===== src/rtl/nibble_serial_addsub_ctrl_pkg.sv =====
// nibble_serial_addsub_ctrl_pkg: shared types and constants for the nibble-serial add/sub sequencer
// Contents: state_e (IDLE/RUN/DONE), NIBBLE_W slice width, idx_w() index-counter width helper.
package nibble_serial_addsub_ctrl_pkg;
  localparam int NIBBLE_W = 4;
  typedef enum logic [1:0] {
    IDLE = 2'd0,
    RUN  = 2'd1,
    DONE = 2'd2
  } state_e;
  // Width of the nibble index counter; never narrower than one bit.
  function automatic int idx_w(input int n);
    return (n <= 2) ? 1 : $clog2(n);
  endfunction
endpackage


===== src/rtl/addsub_nibble_slice.sv =====
// addsub_nibble_slice: combinational 4-bit ripple adder-subtractor slice
// Ports: a, b   - operand nibbles (b is inverted when sel=1)
//        sel    - 1 selects subtract (b XOR 1111)
//        cin    - carry into bit 0
//        sum    - 4-bit sum, cout - carry out of bit 3, c3 - carry into bit 3
module addsub_nibble_slice
  import nibble_serial_addsub_ctrl_pkg::*;
(
  input  logic [NIBBLE_W-1:0] a,
  input  logic [NIBBLE_W-1:0] b,
  input  logic                sel,
  input  logic                cin,
  output logic [NIBBLE_W-1:0] sum,
  output logic                cout,
  output logic                c3
);
  logic [NIBBLE_W:0]   c;
  logic [NIBBLE_W-1:0] bx;
  always_comb begin
    bx   = b ^ {NIBBLE_W{sel}};
    c    = '0;
    sum  = '0;
    c[0] = cin;
    for (int i = 0; i < NIBBLE_W; i++) begin
      sum[i]   = a[i] ^ bx[i] ^ c[i];
      c[i+1]   = (a[i] & bx[i]) | (c[i] & (a[i] ^ bx[i]));
    end
  end
  assign cout = c[NIBBLE_W];
  assign c3   = c[NIBBLE_W-1];
endmodule


===== src/rtl/nibble_serial_addsub_ctrl.sv =====
// nibble_serial_addsub_ctrl: wide add/subtract computed one nibble per clock through a shared slice
// Ports: clk, rst (async active-high)
//        start_valid/start_ready - request handshake; a, b, sel latched on accept
//        res_valid/res_ready     - result handshake; result, carry_out held until next op
//        busy                    - high while RUN or DONE
//        zero, ovf               - present only when ADDSUB_FLAGS_EN is defined
// Optional feature macro: ADDSUB_FLAGS_EN
module nibble_serial_addsub_ctrl
  import nibble_serial_addsub_ctrl_pkg::*;
#(
  parameter int NIBBLES = 4
) (
  input  logic                        clk,
  input  logic                        rst,
  input  logic                        start_valid,
  output logic                        start_ready,
  input  logic [NIBBLE_W*NIBBLES-1:0] a,
  input  logic [NIBBLE_W*NIBBLES-1:0] b,
  input  logic                        sel,
  output logic                        res_valid,
  input  logic                        res_ready,
  output logic [NIBBLE_W*NIBBLES-1:0] result,
  output logic                        carry_out,
`ifdef ADDSUB_FLAGS_EN
  output logic                        zero,
  output logic                        ovf,
`endif
  output logic                        busy
);
  localparam int IW = idx_w(NIBBLES);
  localparam logic [IW-1:0] LAST = IW'(NIBBLES - 1);
  state_e state_q, state_d;
  logic [NIBBLES-1:0][NIBBLE_W-1:0] a_q, a_d, b_q, b_d, res_q, res_d;
  logic sel_q, sel_d, cy_q, cy_d, co_q, co_d;
  logic [IW-1:0] idx_q, idx_d;
  logic [NIBBLE_W-1:0] sum;
  logic cout, c3;
`ifdef ADDSUB_FLAGS_EN
  logic zero_q, zero_d, ovf_q, ovf_d;
  assign zero = zero_q;
  assign ovf  = ovf_q;
`else
  logic unused_c3;
  assign unused_c3 = c3;
`endif
  addsub_nibble_slice u_slice (
    .a   (a_q[idx_q]),
    .b   (b_q[idx_q]),
    .sel (sel_q),
    .cin (cy_q),
    .sum (sum),
    .cout(cout),
    .c3  (c3)
  );
  always_comb begin
    state_d = state_q;
    a_d     = a_q;
    b_d     = b_q;
    sel_d   = sel_q;
    cy_d    = cy_q;
    co_d    = co_q;
    idx_d   = idx_q;
    res_d   = res_q;
`ifdef ADDSUB_FLAGS_EN
    zero_d  = zero_q;
    ovf_d   = ovf_q;
`endif
    if (state_q == IDLE && start_valid) begin
      state_d = RUN;
      a_d     = a;
      b_d     = b;
      sel_d   = sel;
      cy_d    = sel;  // initial carry of 1 completes A + ~B + 1
      idx_d   = '0;
    end else if (state_q == RUN) begin
      res_d[idx_q] = sum;
      cy_d         = cout;
      idx_d        = idx_q + 1'b1;
      if (idx_q == LAST) begin
        state_d = DONE;
        co_d    = cout;
        idx_d   = '0;
`ifdef ADDSUB_FLAGS_EN
        zero_d  = (res_d == '0);
        ovf_d   = c3 ^ cout;
`endif
      end
    end else if (state_q == DONE && res_ready) begin
      state_d = IDLE;
    end
  end
  always_ff @(posedge clk or posedge rst) begin
    if (rst) begin
      state_q <= IDLE;
      a_q     <= '0;
      b_q     <= '0;
      sel_q   <= 1'b0;
      cy_q    <= 1'b0;
      co_q    <= 1'b0;
      idx_q   <= '0;
      res_q   <= '0;
`ifdef ADDSUB_FLAGS_EN
      zero_q  <= 1'b0;
      ovf_q   <= 1'b0;
`endif
    end else begin
      state_q <= state_d;
      a_q     <= a_d;
      b_q     <= b_d;
      sel_q   <= sel_d;
      cy_q    <= cy_d;
      co_q    <= co_d;
      idx_q   <= idx_d;
      res_q   <= res_d;
`ifdef ADDSUB_FLAGS_EN
      zero_q  <= zero_d;
      ovf_q   <= ovf_d;
`endif
    end
  end
  assign start_ready = (state_q == IDLE);
  assign res_valid   = (state_q == DONE);
  assign busy        = (state_q != IDLE);
  assign result      = res_q;
  assign carry_out   = co_q;
endmodule


===== config.mk =====
export PLATFORM = asap7
export DESIGN_NAME = nibble_serial_addsub_ctrl
export DESIGN_NICKNAME = d
export VERILOG_FILES = /design/src/rtl/nibble_serial_addsub_ctrl_pkg.sv /design/src/rtl/addsub_nibble_slice.sv /design/src/rtl/nibble_serial_addsub_ctrl.sv
export SDC_FILE = /design/constraint.sdc
export NUM_CORES = 1
export LEC_CHECK = 0
export BUFFER_PORTS_ARGS = -buffer_cell BUFx4_ASAP7_75t_R
export CAP_MARGIN = 20
export CORE_MARGIN = 1.5
export CORE_UTILIZATION = 51
export CORNER = WC
export CTS_CLUSTER_SIZE = 30
export DETAILED_ROUTE_END_ITERATION = 8
export PLACE_DENSITY = 0.78
export SYNTH_ARGS = -nofsm -noshare
export SYNTH_HDL_FRONTEND = slang
export SYNTH_SLANG_ARGS = --single-unit

===== constraint.sdc =====
# times in ps, capacitances in fF
create_clock -name clk -period 590 [get_ports clk]
set_clock_uncertainty 15 [all_clocks]
set_input_delay 118 -clock clk [delete_from_list [all_inputs] [get_ports clk]]
set_output_delay 118 -clock clk [all_outputs]
set_load 5 [all_outputs]

After elaboration in Yosys (flattened, before gate mapping)
Cells that the tools add are included. W data, S select, Z words.

$add $sub $neg: 1. $mul: 0. Div/mod/pow operators: 0. Magnitude comparators: 2. Equal/unequal tests: 4. Shift-type cells: 0. Mux-type cells: 16. Bitwise gates (word level): 22. Reduce and logical (&&, ||, !) cells: 10.

Operator list (number): $bmux W4 S2 (2); $bwmux W16 (1); $mux W2 (7); $mux W4 (3); $and A1 B1 Y1 (8); $demux W4 S2 (1); $xor A1 B1 Y1 (8); $eq A2 B2 Y1 const B (2); $or A1 B1 Y1 (4); $reduce_and A2 Y1 (2); $reduce_bool A2 Y1 (2); $xor A4 B4 Y4 (1); $logic_and A1 B1 Y1 (3); $lt A2 B3 Y1 const B (1); $ne A3 B2 Y1 const B (1); $reduce_and A3 Y1 (1); $reduce_bool A3 Y1 (1); $add A2 B1 Y2 const B (1); $eq A2 B1 Y1 const B (1); $ge A2 B1 Y1 const B (1); $logic_not A2 Y1 (1); $mux W1 (2); $not A1 Y1 (1).

Register bits after elaboration: 55. Latch bits: 0. RAM bits: 0. ROM bits: 0. Input port bits: 37. Output and inout port bits: 20. Logic and storage cells: 72. Memories: 0.

Depth between registers and ports, before layout
Gate-level depths: netlist (run 1).

Depth after elaboration: 14. Depth in mapped cells: 14. Depth with buffers taken out: 12.

Hierarchy
A second synthesis (run 1) with hierarchy kept.

Cells, all modules: 285. Area total of the unflattened synthesis: 42.428 um^2.

Modules (own cells, without submodules): nibble_serial_addsub_ctrl (times used 1, cells each 271, area an instance 40.707 um^2, sequential area each 20.849 um^2); addsub_nibble_slice (times used 1, cells each 14, area an instance 1.720 um^2, sequential area each 0.000 um^2).

Worst setup path after synthesis (run 1)
Ideal clock, no wire load.

Path type: reg-to-reg. From: register idx_q[1]. To: register res_q, in the netlist result[14]. Library setup time: 34.6 ps. Arrival: 580.1 ps. Required time: 540.4 ps. Slack: -39.7 ps. Cell stages (with the launch flop): 13. Path buffers: 2. Period minus slack after synthesis: 629.7 ps. Path through: DFFASRHQNx1 -> BUFx6f -> BUFx12f -> INVx2 -> AOI21x1 -> AO21x1 -> XNOR2x1 -> FAx1 -> FAx1 -> INVx1 -> FAx1 -> OR2x2 -> OA21x2.

Word-level cells in the longest chain between the ends: 10. Elaborated cells on any way between the ends: 21. Classes of those cells: order compare: 2; mux: 7; bitwise: 11; reduce/logical: 1.

Ends and longest elaborated chain: start: declaration (RTL line nibble_serial_addsub_ctrl.sv:35) `logic [IW-1:0] idx_q, idx_d;`; start signal: assignment (RTL line nibble_serial_addsub_ctrl.sv:113) `idx_q <= idx_d;`; $bmux W4 S2 (RTL line nibble_serial_addsub_ctrl.sv:48) `.b (b_q[idx_q]),`; $mux W4 (implied by the code) (RTL line nibble_serial_addsub_ctrl.sv:48); $xor A4 B4 Y4 (RTL line addsub_nibble_slice.sv:20) `bx = b ^ {NIBBLE_W{sel}};`; $xor A1 B1 Y1 (RTL line addsub_nibble_slice.sv:26) `c[i+1] = (a[i] & bx[i]) | (c[i] & (a[i] ^ bx[i]));`; $and A1 B1 Y1 (RTL line addsub_nibble_slice.sv:26); $or A1 B1 Y1 (RTL line addsub_nibble_slice.sv:26); $and A1 B1 Y1 (RTL line addsub_nibble_slice.sv:26); $or A1 B1 Y1 (RTL line addsub_nibble_slice.sv:26); $xor A1 B1 Y1 (*) (RTL line addsub_nibble_slice.sv:25) `sum[i] = a[i] ^ bx[i] ^ c[i];`; named net sum[2] (RTL line nibble_serial_addsub_ctrl.sv:36) `logic [NIBBLE_W-1:0] sum;`; $bwmux W16 (*) (RTL line nibble_serial_addsub_ctrl.sv:76) `res_d[idx_q] = sum;`; end signal: assignment (RTL line nibble_serial_addsub_ctrl.sv:114) `res_q <= res_d;`; end: declaration (RTL line nibble_serial_addsub_ctrl.sv:33) `logic [NIBBLES-1:0][NIBBLE_W-1:0] a_q, a_d, b_q, b_d, res_q, res_d;`.

Mark *: on every way through the listed nets, which the timed path passes. The rest lies on a longest branch. The select of a mux whose other input is x is not followed. A chain may end at the register's enable or synchronous reset.

Final worst setup path (run 1)
From: register idx_q[1]. To: register res_q, in the netlist result[11].

Word-level cells in the longest chain between the ends: 12. Elaborated cells on any way between the ends: 25. Classes of those cells: order compare: 2; mux: 7; bitwise: 15; reduce/logical: 1.

Ends and longest elaborated chain (RTL line): $bmux W4 S2 (nibble_serial_addsub_ctrl.sv:48); $mux W4 (implied by the code) (nibble_serial_addsub_ctrl.sv:48); $xor A4 B4 Y4 (addsub_nibble_slice.sv:20); $xor A1 B1 Y1 (addsub_nibble_slice.sv:26); $and A1 B1 Y1 (addsub_nibble_slice.sv:26); $or A1 B1 Y1 (addsub_nibble_slice.sv:26); $and A1 B1 Y1 (addsub_nibble_slice.sv:26); $or A1 B1 Y1 (addsub_nibble_slice.sv:26); $and A1 B1 Y1 (addsub_nibble_slice.sv:26); $or A1 B1 Y1 (addsub_nibble_slice.sv:26); $xor A1 B1 Y1 (addsub_nibble_slice.sv:25); $bwmux W16 (*) (nibble_serial_addsub_ctrl.sv:76).

Every way passes the cells marked *; elsewhere a longest branch is shown, timed or not. The select of a mux whose other input is x is not followed.

==> metrics.yaml, run 1 <==
synth:
  syn-cell-area_um2: 41.76
  synth_comb_area_leader: "compound AO/OA/AOI/OAI gates"
  yosys-top-cells-area: "DFFASRHQNx1, OA21x2, NAND2x1"
  synth_fa_ha_area_frac: 0.01955
  ys_warn_count: 1
  synth_compound_area_frac: 0.2221
  syn_avg_cell_area_um2: 0.1476
  syn_inst: 283
  synth_area_leader_cell: "DFFASRHQNx1"
  yosys.area.top_type_share: 0.4993
  synthXorXnorAreaFrac: 0.01606
  yosysSeqAreaShare: 0.4993
  synth-simple-area-share: 0.1508
  synth.ff_latch_count: 55
  yosysUniqueCellTypes: 27
sta:
  post-route-min-period_ps: 631.5
  setup_violations: 9
  slew_headroom: 0.1657
  setup_tns_ps: -226.2
  slew_viol_final: 0
  finalCritPeriodShare: 1.070
  rsz0062_at_grt: "yes"
  fmax_mhz: 1584
  tightest_slew_ps: 267.0
  final-hold-violation-count: 0
  setup_ws_ps: -41.45
setup_path:
  cp_cell_sequence: "BUFx6f -> NAND2x1 -> OA211x2 -> AO21x1 -> XNOR2x1 -> FAx1 -> FAx1 -> INVx1 -> FAx1 -> FAx1 -> INVx1 -> OA21x2"
  max_stage_delay_ps: 108
  crit_top_cell: "FAx1"
  cp_slowest_cell: "DFFASRHQNx1"
  cp-start-kind: "register"
  critPathTopFamily: "adder cells"
  critPathMaxFanout: 8
  worst-endpoint-required_ps: 636
  critPathArrivalTime_ps: 677
  critPathBufInv: 3
  critPathCaptureType: "register"
  crit_type: "register to register"
global_routing:
  grt-ovfl-total: 0
  grt_pass1_wl_um: 1257
  grt_usage: 0.06556
  grt_pass1_vias: 2641
  grt_max_degree: 56
clock_tree:
  cts.sinks: 55
  numCtsBuffers: 5
  clock-root-buffer: "BUFx2"
  cts_max_level: 2
  insertion_delay_ps: 86
  cts.path.max_buffers: 2
  cts_tree: "done"
  clk_pin_slew_ps: 69
power_and_ir_drop:
  clockPowerShare: 0.068
  power_frac_comb: 0.630
  power_frac_seq: 0.302
  cellPowerDensity_nw_per_um2: 11720
  swShare: 0.3928
  leakage_nw: 475.0
  p_switching_mw: 0.2411
  internal-power_mw: 0.3721
  peakVddDrop_mv: 3.914
  power_mw: 0.6137
route:
  viasPerCell: 5.953
  drtPass1Iterations: 3
  drt_iter0_markers: 101
  drc: 0
  routedWlPerCell_um: 1.614
  vias: 2792
  ant_nets: 0
  drt-total-wl_um: 757
final_layout:
  multi_input_area_um2: 17.06
  synthToLayoutAreaGrowth_pct: 25.42
  nFillCells: 422
  diodes: 0
  final_common_cell: "BUFx4"
  final_util: 0.6518
  layout_common_cells: "BUFx4, DFFASRHQNx1, TIEHIx1, OA21x2, NAND2x1"
  seq_area_um2: 20.85
  nNetsFinal: 443
  drive_gt1_frac: 0.4119
placement:
  io_buffers: 56
  post-dp-hpwl_um: 588.9
  gp_congestion: 0.5418
  post-place-ws_ps: -30.18
die:
  ios: 57
  initial_utilization: 0.5197
  core_um2: 80.35
  die_x_um: 12.05
  row_count: 33
  die_h_um: 12.05
  dieArea_um2: 145.2
worst_hold_path:
  min_path_type: "input pin to register"
run:
  drv_cap: 0
run_status:
  outcome: "finished, violations left"
  violations: "setup timing"
-- cell families after synthesis --
kind of cell | Yosys count
xor gates and xnor gates | 4
other | 1
adders and majority gates | 4
buffers and inverters | 58
DFF | 55
AOI/OAI and AO/OA | 90
and+or+nand+nor | 71
-- synth_stat cells (all sizes together) --
library cell,count
OAI22,1
OA21,54
AO221,1
AND2,8
FA,4
OR4,2
TIEHI,1
AOI21,4
AND3,2
OR2,4
INV,40
OR3,3
OA211,9
XNOR2,2
NAND2,52
DFFASRHQN,55
AO21,17
XOR2,2
BUF,18
OAI21,4
-- stage by stage --
step / hold WS, ps / instance area [um2] / std cells
global route: 35.31 / 52.37 / 469
finish: 48.32 / 52.37 / 469
CTS: 44.86 / 52.28 / 468
detailed placement: 87.71 / 51.41 / 459
global placement: 88.07 / 51.41 / 459
floorplan: 83.07 / 44.13 / 337
-- repair_timing --
| action | 4_1_cts | 5_1_grt |
|---|---|---|
| hold endpoints to repair | 0 | 0 |
| setup endpoints to repair | 9 | 10 |
| setup buffers | 1 | 1 |
| hold buffers | 0 | 0 |
| resized for setup | 1 | 0 |
-- per-layer routing --
layer | GRT usage | wire, um | up-vias
M7 | 0 | 0 | -
M6 | 0 | 0 | 0
M5 | 0.02450 | 36 | 0
M4 | 0.02405 | 79 | 36
M3 | 0.1336 | 374 | 164
M2 | 0.1381 | 268 | 1520
M1 | - | - | 1072
-- state kept, by name, indices dropped and copies added (netlist names) --
| signal | cells |
|---|---|
| a_q | 16 |
| b_q | 16 |
| result | 16 |
| idx_q | 2 |
| state_q | 2 |
| carry_out | 1 |
| cy_q | 1 |
| sel_q | 1 |
-- power groups by stage --
stage	sequential (mW)	clock (mW)	combinational, mW
final	0.185	0.0418	0.386
after global placement	0.188	0	0.372
after global routing	0.189	0.0450	0.406
after detailed placement	0.189	0	0.376
after floorplan	0.185	0	0.304
after CTS	0.186	0.0424	0.379
-- layout make-up --
class	instances	area share
clock buffer	8	0.01503
sequential	55	0.3981
inverter	40	0.03619
timing repair buffer	76	0.1423
tie	55	0.04594
tap	66	0.03675
multi-input combinational	169	0.3257
-- worst paths after layout --
| path | from | endpoint | slack, ps | cells after the start |
|---|---|---|---|---|
| min reg2reg | b_q[6] | b_q[6] | 85 | 2 |
| max reg2reg | idx_q[1] | result[11] | -41 | 12 |
| min | a[1] | a_q[1] | 48 | 2 |
| max in group asynchronous | rst | sel_q | 410 | 2 |
| max | idx_q[1] | result[11] | -41 | 12 |
| min in group asynchronous | rst | b_q[15] | 67 | 2 |
(Power assumes the default switching activity.)
==> run 2: changes to the inputs <==
Settings changed: PLACE_DENSITY 0.78 to 0.77.
==> run 2 against run 1 <==
  * The flow still finishes with violations (setup timing)
  * Hold slack improved by 2.5 ps
  * Highest routed layer unchanged
  * Power is 0.53% higher
  * Die area did not move
  * Critical endpoint unchanged
  * Wire length shrank 3.6%
  * Via count is 2.9% lower
  * Combinational power rose by 4%
==> metrics.yaml, run 2 (synthesis gave the netlist of run 1 again) <==
final_layout:
  final_util: 0.6540  # +0.002178
  nNetsFinal: 446  # +0.68%
  synthToLayoutAreaGrowth_pct: 25.84
  layout_common_cells: "BUFx4, DFFASRHQNx1, TIEHIx1, OA21x2, NAND2x1"
  drive_gt1_frac: 0.4158  # +0.003931
  diodes: 0  # unchanged
  final_common_cell: "BUFx4"
  final_cell_count_no_fill: 470  # +0.21%
global_routing:
  busiest_layer: "M2"
  m4_usage: 0.02541  # +0.001351
  grt_usage: 0.06405  # -0.001509
  grt_pass1_vias: 2605  # -1.4%
  grt-ovfl-total: 0  # unchanged
  grt_max_degree: 40  # -29%
  grtUsagem3: 0.1235  # -0.01010
  m2_usage: 0.1439  # +0.005791
  grt_pass1_wl_um: 1250  # -0.56%
placement:
  post-place-ws_ps: -28.90  # +1.275 ps
  io_buffers: 56  # unchanged
  dp.cells: 463  # +0.87%
  gp_congestion: 0.5291  # -2.3%
  post-dp-hpwl_um: 580.8  # -1.4%
power_and_ir_drop:
  power_frac_seq: 0.300  # -0.002
  peakVddDrop_mv: 3.748  # -4.2%
  swShare: 0.3907  # -0.002177
  leakage_nw: 478.8  # +0.80%
  cellPowerDensity_nw_per_um2: 11740  # +0.20%
  p_switching_mw: 0.2410  # about the same
  power_frac_comb: 0.648  # +0.018
  clockPowerShare: 0.052  # -0.016
  internal-power_mw: 0.3755  # +0.89%
sta:
  slew_headroom: 0.4365  # +0.2708
  tightest_slew_ps: 180.3  # -86.66 ps
  slew_viol_final: 0  # unchanged
  rsz0062_at_grt: "yes"
  post-route-min-period_ps: 621.0  # -10.41 ps
  final-hold-violation-count: 0  # unchanged
  setup_ws_ps: -31.05  # +10.41 ps
  fmax_mhz: 1610  # +1.7%
  finalCritPeriodShare: 1.053  # -0.01764
  setup_violations: 9  # unchanged
setup_path:
  cp_cell_sequence: "BUFx6f -> AND2x4 -> AOI21x1 -> AO21x1 -> XNOR2x1 -> FAx1 -> FAx1 -> INVx1 -> FAx1 -> FAx1 -> INVx1 -> OA21x2"
  rr_worst_depth: 12  # unchanged
  critPathCaptureType: "register"
  max_stage_delay_ps: 105  # -2 ps
  worst-endpoint-required_ps: 637  # about the same
  crit_type: "register to register"
  crit_top_cell: "FAx1"
  critPathArrivalTime_ps: 668  # -9 ps
  cp-start-kind: "register"
  critPathMaxFanout: 7  # -1
  cp_slowest_cell: "DFFASRHQNx1"
clock_tree:
  cts.sinks: 55  # unchanged
  ctsHoldBuffers: 0  # unchanged
  numCtsBuffers: 5  # unchanged
  clock-root-buffer: "BUFx2"
  cts_tree: "done"
  cts.path.max_buffers: 2  # unchanged
  cts_max_level: 2  # unchanged
  insertion_delay_ps: 86  # about the same
  clk_pin_slew_ps: 65  # -4 ps
route:
  drtPass1Iterations: 3  # unchanged
  vias: 2712  # -2.9%
  ant_nets: 0  # unchanged
  wl_m3_um: 361  # -3.5%
  drc: 0  # unchanged
  drt-total-wl_um: 730  # -3.6%
  viasPerCell: 5.770  # -3.1%
  drt-m2-wl_um: 266  # -0.75%
  m4WireLength_um: 69  # -13%
  routedWlPerCell_um: 1.553  # -3.8%
  drt_iter0_markers: 49  # -51%
worst_hold_path:
  min_path_type: "input pin to register"
  worstHoldPathCells: 2  # unchanged
die:
  row_count: 33  # unchanged
  die_h_um: 12.05  # unchanged
  die_x_um: 12.05  # unchanged
  dieArea_um2: 145.2  # unchanged
  ios: 57  # unchanged
  core_um2: 80.35  # unchanged
  initial_utilization: 0.5197  # unchanged
run_status:
  outcome: "finished, violations left"
  violations: "setup timing"
run:
  drv_cap: 0  # unchanged
[run 2: cell count changes in the layout (fill, tap and decap cells not counted), sizes merged]
cell / previous run / this run
BUF: 84 / 85
[run 2: final timing paths]
kind | from | to | slack [ps]
worst max-delay path | idx_q[1] | result[11] | -31
worst max register to register | idx_q[1] | result[11] | -31
worst min-delay path | b[3] | b_q[3] | 51
max in group asynchronous | rst | a_q[0] | 344
min in group asynchronous | rst | b_q[15] | 59
worst min register to register | a_q[11] | a_q[11] | 86
[run 2: critical path, delay by kind of cell (launching register included)]
| kind | cells | cell delay [ps] |
|---|---|---|
| buffers and inverters | 3 | 106 |
| XOR/XNOR | 1 | 37 |
| adder cells (fa/ha/maj) | 4 | 211 |
| flip-flops | 1 | 105 |
| AND/OR/NAND/NOR | 1 | 30 |
| AO/OA/AOI/OAI | 3 | 94 |
[run 2: timing repair]
| action | 4_1_cts | 5_1_grt |
|---|---|---|
| setup buffers | 1 | 0 |
| endpoints found under the setup margin | 9 | 10 |
| pin swaps | 0 | 0 |
| resized for setup | 4 | 1 |
[run 2: power by group through the flow]
stage	clock network (mW)	logic, mW	registers [mW]
after floorplan	0	0.304	0.185
after global placement	0	0.380	0.188
after detailed placement	0	0.382	0.188
after CTS	0.0328	0.402	0.185
after global routing	0.0354	0.419	0.188
final	0.0319	0.400	0.185
[run 2: area by class of cell]
type                            instances  area, um2
Clock buffer                            6     0.4374
Timing Repair Buffer                   79      7.873
Inverter                               40      1.881
Fill cell                             465      27.80
Multi-Input combinational cell        169      17.18
Tie cell                               55      2.406
Sequential cell                        55      20.85
Tap cell                               66      1.925
[run 2: layer usage]
layer	vias up	share of wire
M5	0	0.044
M7	-	0
M4	33	0.095
M1	1076	-
M6	0	0
M2	1469	0.36
M3	134	0.49
[run 2: stage by stage]
| step | hold slack, ps | power [mW] | setup TNS (ps) | area, um2 |
|---|---|---|---|---|
| 3_3_place_gp | 87.53 | 0.5673 | -76.73 | 51.82 |
| 4_1_cts | 47.85 | 0.6197 | -204.8 | 52.49 |
| 6_report | 50.77 | 0.6169 | -165.8 | 52.55 |
| 5_1_grt | 38.66 | 0.6428 | -372.4 | 52.55 |
| 2_1_floorplan | 83.07 | 0.4884 | -182.7 | 44.13 |
| 3_5_place_dp | 86.68 | 0.5700 | -170.5 | 51.82 |
==> run 3: changes to the inputs <==
Settings changed: BUFFER_PORTS_ARGS -buffer_cell BUFx4_ASAP7_75t_R to default, CORE_UTILIZATION 51 to 57, DONT_BUFFER_PORTS from default to 1.
==> run 3 against run 2 <==
  * The flow still finishes with violations (setup timing)
  * Non-clock buffer count down 57
  * Critical path depth shrank 1
  * Wire length is 1.1% lower
  * Critical endpoint unchanged
==> metrics.yaml, run 3 (synthesis gave the netlist of run 1 again) <==
run_status:
  outcome: "finished, violations left"
  violations: "setup timing"
clock_tree:
  clock-root-buffer: "BUFx2"
  cts.sinks: 55  # unchanged
  cts_max_level: 2  # unchanged
  insertion_delay_ps: 87  # about the same
  clk_pin_slew_ps: 73  # +8 ps
  ctsHoldBuffers: 0  # unchanged
  cts.path.max_buffers: 2  # unchanged
  numCtsBuffers: 5  # unchanged
  cts_tree: "done"
sta:
  setup_violations: 9  # unchanged
  setup_ws_ps: -43.56  # -12.51 ps
  post-route-min-period_ps: 633.6  # +12.51 ps
  rsz0062_at_grt: "yes"
  slew_viol_final: 0  # unchanged
  finalCritPeriodShare: 1.074  # +0.02121
  final-hold-violation-count: 0  # unchanged
  slew_headroom: 0.2090  # -0.2274
  fmax_mhz: 1578  # -2.0%
  tightest_slew_ps: 253.1  # +72.77 ps
placement:
  io_buffers: 0  # -100%
  post-dp-hpwl_um: 546.9  # -5.8%
  post-place-ws_ps: -28.27  # +0.6304 ps
  placed_area_um2: 45.66  # -12%
  gp_congestion: 0.5260  # -0.59%
route:
  vias: 2618  # -3.5%
  ant_nets: 0  # unchanged
  drt-total-wl_um: 722  # -1.1%
  drt_iter0_markers: 85  # +73%
  drc: 0  # unchanged
  drtPass1Iterations: 3  # unchanged
  viasPerCell: 6.370  # +10%
  routedWlPerCell_um: 1.757  # +13%
global_routing:
  grt_pass1_wl_um: 1206  # -3.5%
  grt_pass1_vias: 2470  # -5.2%
  grt-ovfl-total: 0  # unchanged
  grt_max_degree: 56  # +40%
  grt_usage: 0.06854  # +0.004495
die:
  row_count: 31  # -6.1%
  ios: 57  # unchanged
  initial_utilization: 0.5847  # +0.06504
  core_um2: 71.41  # -11%
  die_x_um: 11.56  # -4.1%
  dieArea_um2: 133.6  # -8.0%
  die_h_um: 11.56  # -4.1%
run:
  drv_cap: 0  # unchanged
setup_path:
  worst-endpoint-required_ps: 635  # -2 ps
  critPathCaptureType: "register"
  critPathArrivalTime_ps: 679  # +11 ps
  critPathMaxFanout: 7  # unchanged
  cp-start-kind: "register"
  crit_type: "register to register"
worst_hold_path:
  min_path_type: "input pin to register"
final_layout:
  fin_area_um2: 46.63  # -11%
  synthToLayoutAreaGrowth_pct: 11.66
  layout_common_cells: "DFFASRHQNx1, TIEHIx1, OA21x2, NAND2x1, INVx1"
  nNetsFinal: 389  # -13%
  diodes: 0  # unchanged
  drive_gt1_frac: 0.3209  # -0.09492
power_and_ir_drop:
  cellPowerDensity_nw_per_um2: 12710  # +8.3%
  leakage_nw: 381.9  # -20%
  peakVddDrop_mv: 3.850  # +2.7%
## run 3: changes by cell type in the layout (fill, tap and decap cells not counted), sizes merged
cell  previous run  this run
BUF             85        30
## run 3: final cells by class
class,instances,area (um2)
Clock buffer,8,0.7873
Sequential cell,55,20.85
Tap cell,62,1.808
Multi-Input combinational cell,169,17.06
Tie cell,55,2.406
Fill cell,403,24.79
Timing Repair Buffer,22,1.823
Inverter,40,1.895
## run 3: stage by stage
step / utilization / instances / total power [mW] / setup TNS (ps) / hold slack [ps]
3_5_place_dp: 0.6394 / 402 / 0.5335 / -143.2 / 86.34
3_3_place_gp: 0.6394 / 402 / 0.5297 / -61.04 / 88.12
2_1_floorplan: - / 337 / 0.4884 / -182.7 / 83.07
5_1_grt: 0.6529 / 411 / 0.6177 / -426.1 / 1.093
6_report: 0.6529 / 411 / 0.5928 / -226.9 / 8.998
4_1_cts: 0.6529 / 411 / 0.5945 / -214.0 / 7.747
## run 3: final timing paths
kind,from,end,slack (ps),depth (start not counted)
worst max-delay path,idx_q[1],result[11],-44,11
worst min-delay path,b[4],b_q[4],9,1
worst max register to register,idx_q[1],result[11],-44,11
worst min register to register,a_q[5],a_q[5],86,2
min in group asynchronous,rst,b_q[3],35,1
max in group asynchronous,rst,state_q[0],454,1
## run 3: metal layers
metal / wire [um] / GRT usage
M2: 268 / 0.1475
M3: 351 / 0.1376
M4: 64 / 0.02719
M5: 37 / 0.02379
M6: 0 / 0
M7: 0 / 0
## run 3: timing repair
action,4_1_cts,5_1_grt
setup buffers,1,0
cloned,0,0
endpoints found under the setup margin,9,10
resized for setup,3,0
pin swaps,2,0
## run 3: report_power, final
group	internal, mW	leakage [nW]	switching (mW)	total [mW]
Sequential	0.155	146	0.0300	0.185
Combinational	0.183	223	0.182	0.365
Clock	0.0171	12.3	0.0252	0.0423
## run 3: worst max-delay path, stage by stage (launching register included)
cell and delay, ps:
DFFASRHQNx1 123, BUFx3 50, NAND2x1 14, OA211x2 53, AO21x1 36, XOR2x2 45, FAx1 35, INVx1 28
FAx1 46, FAx1 81, INVx1 39, OA21x2 41
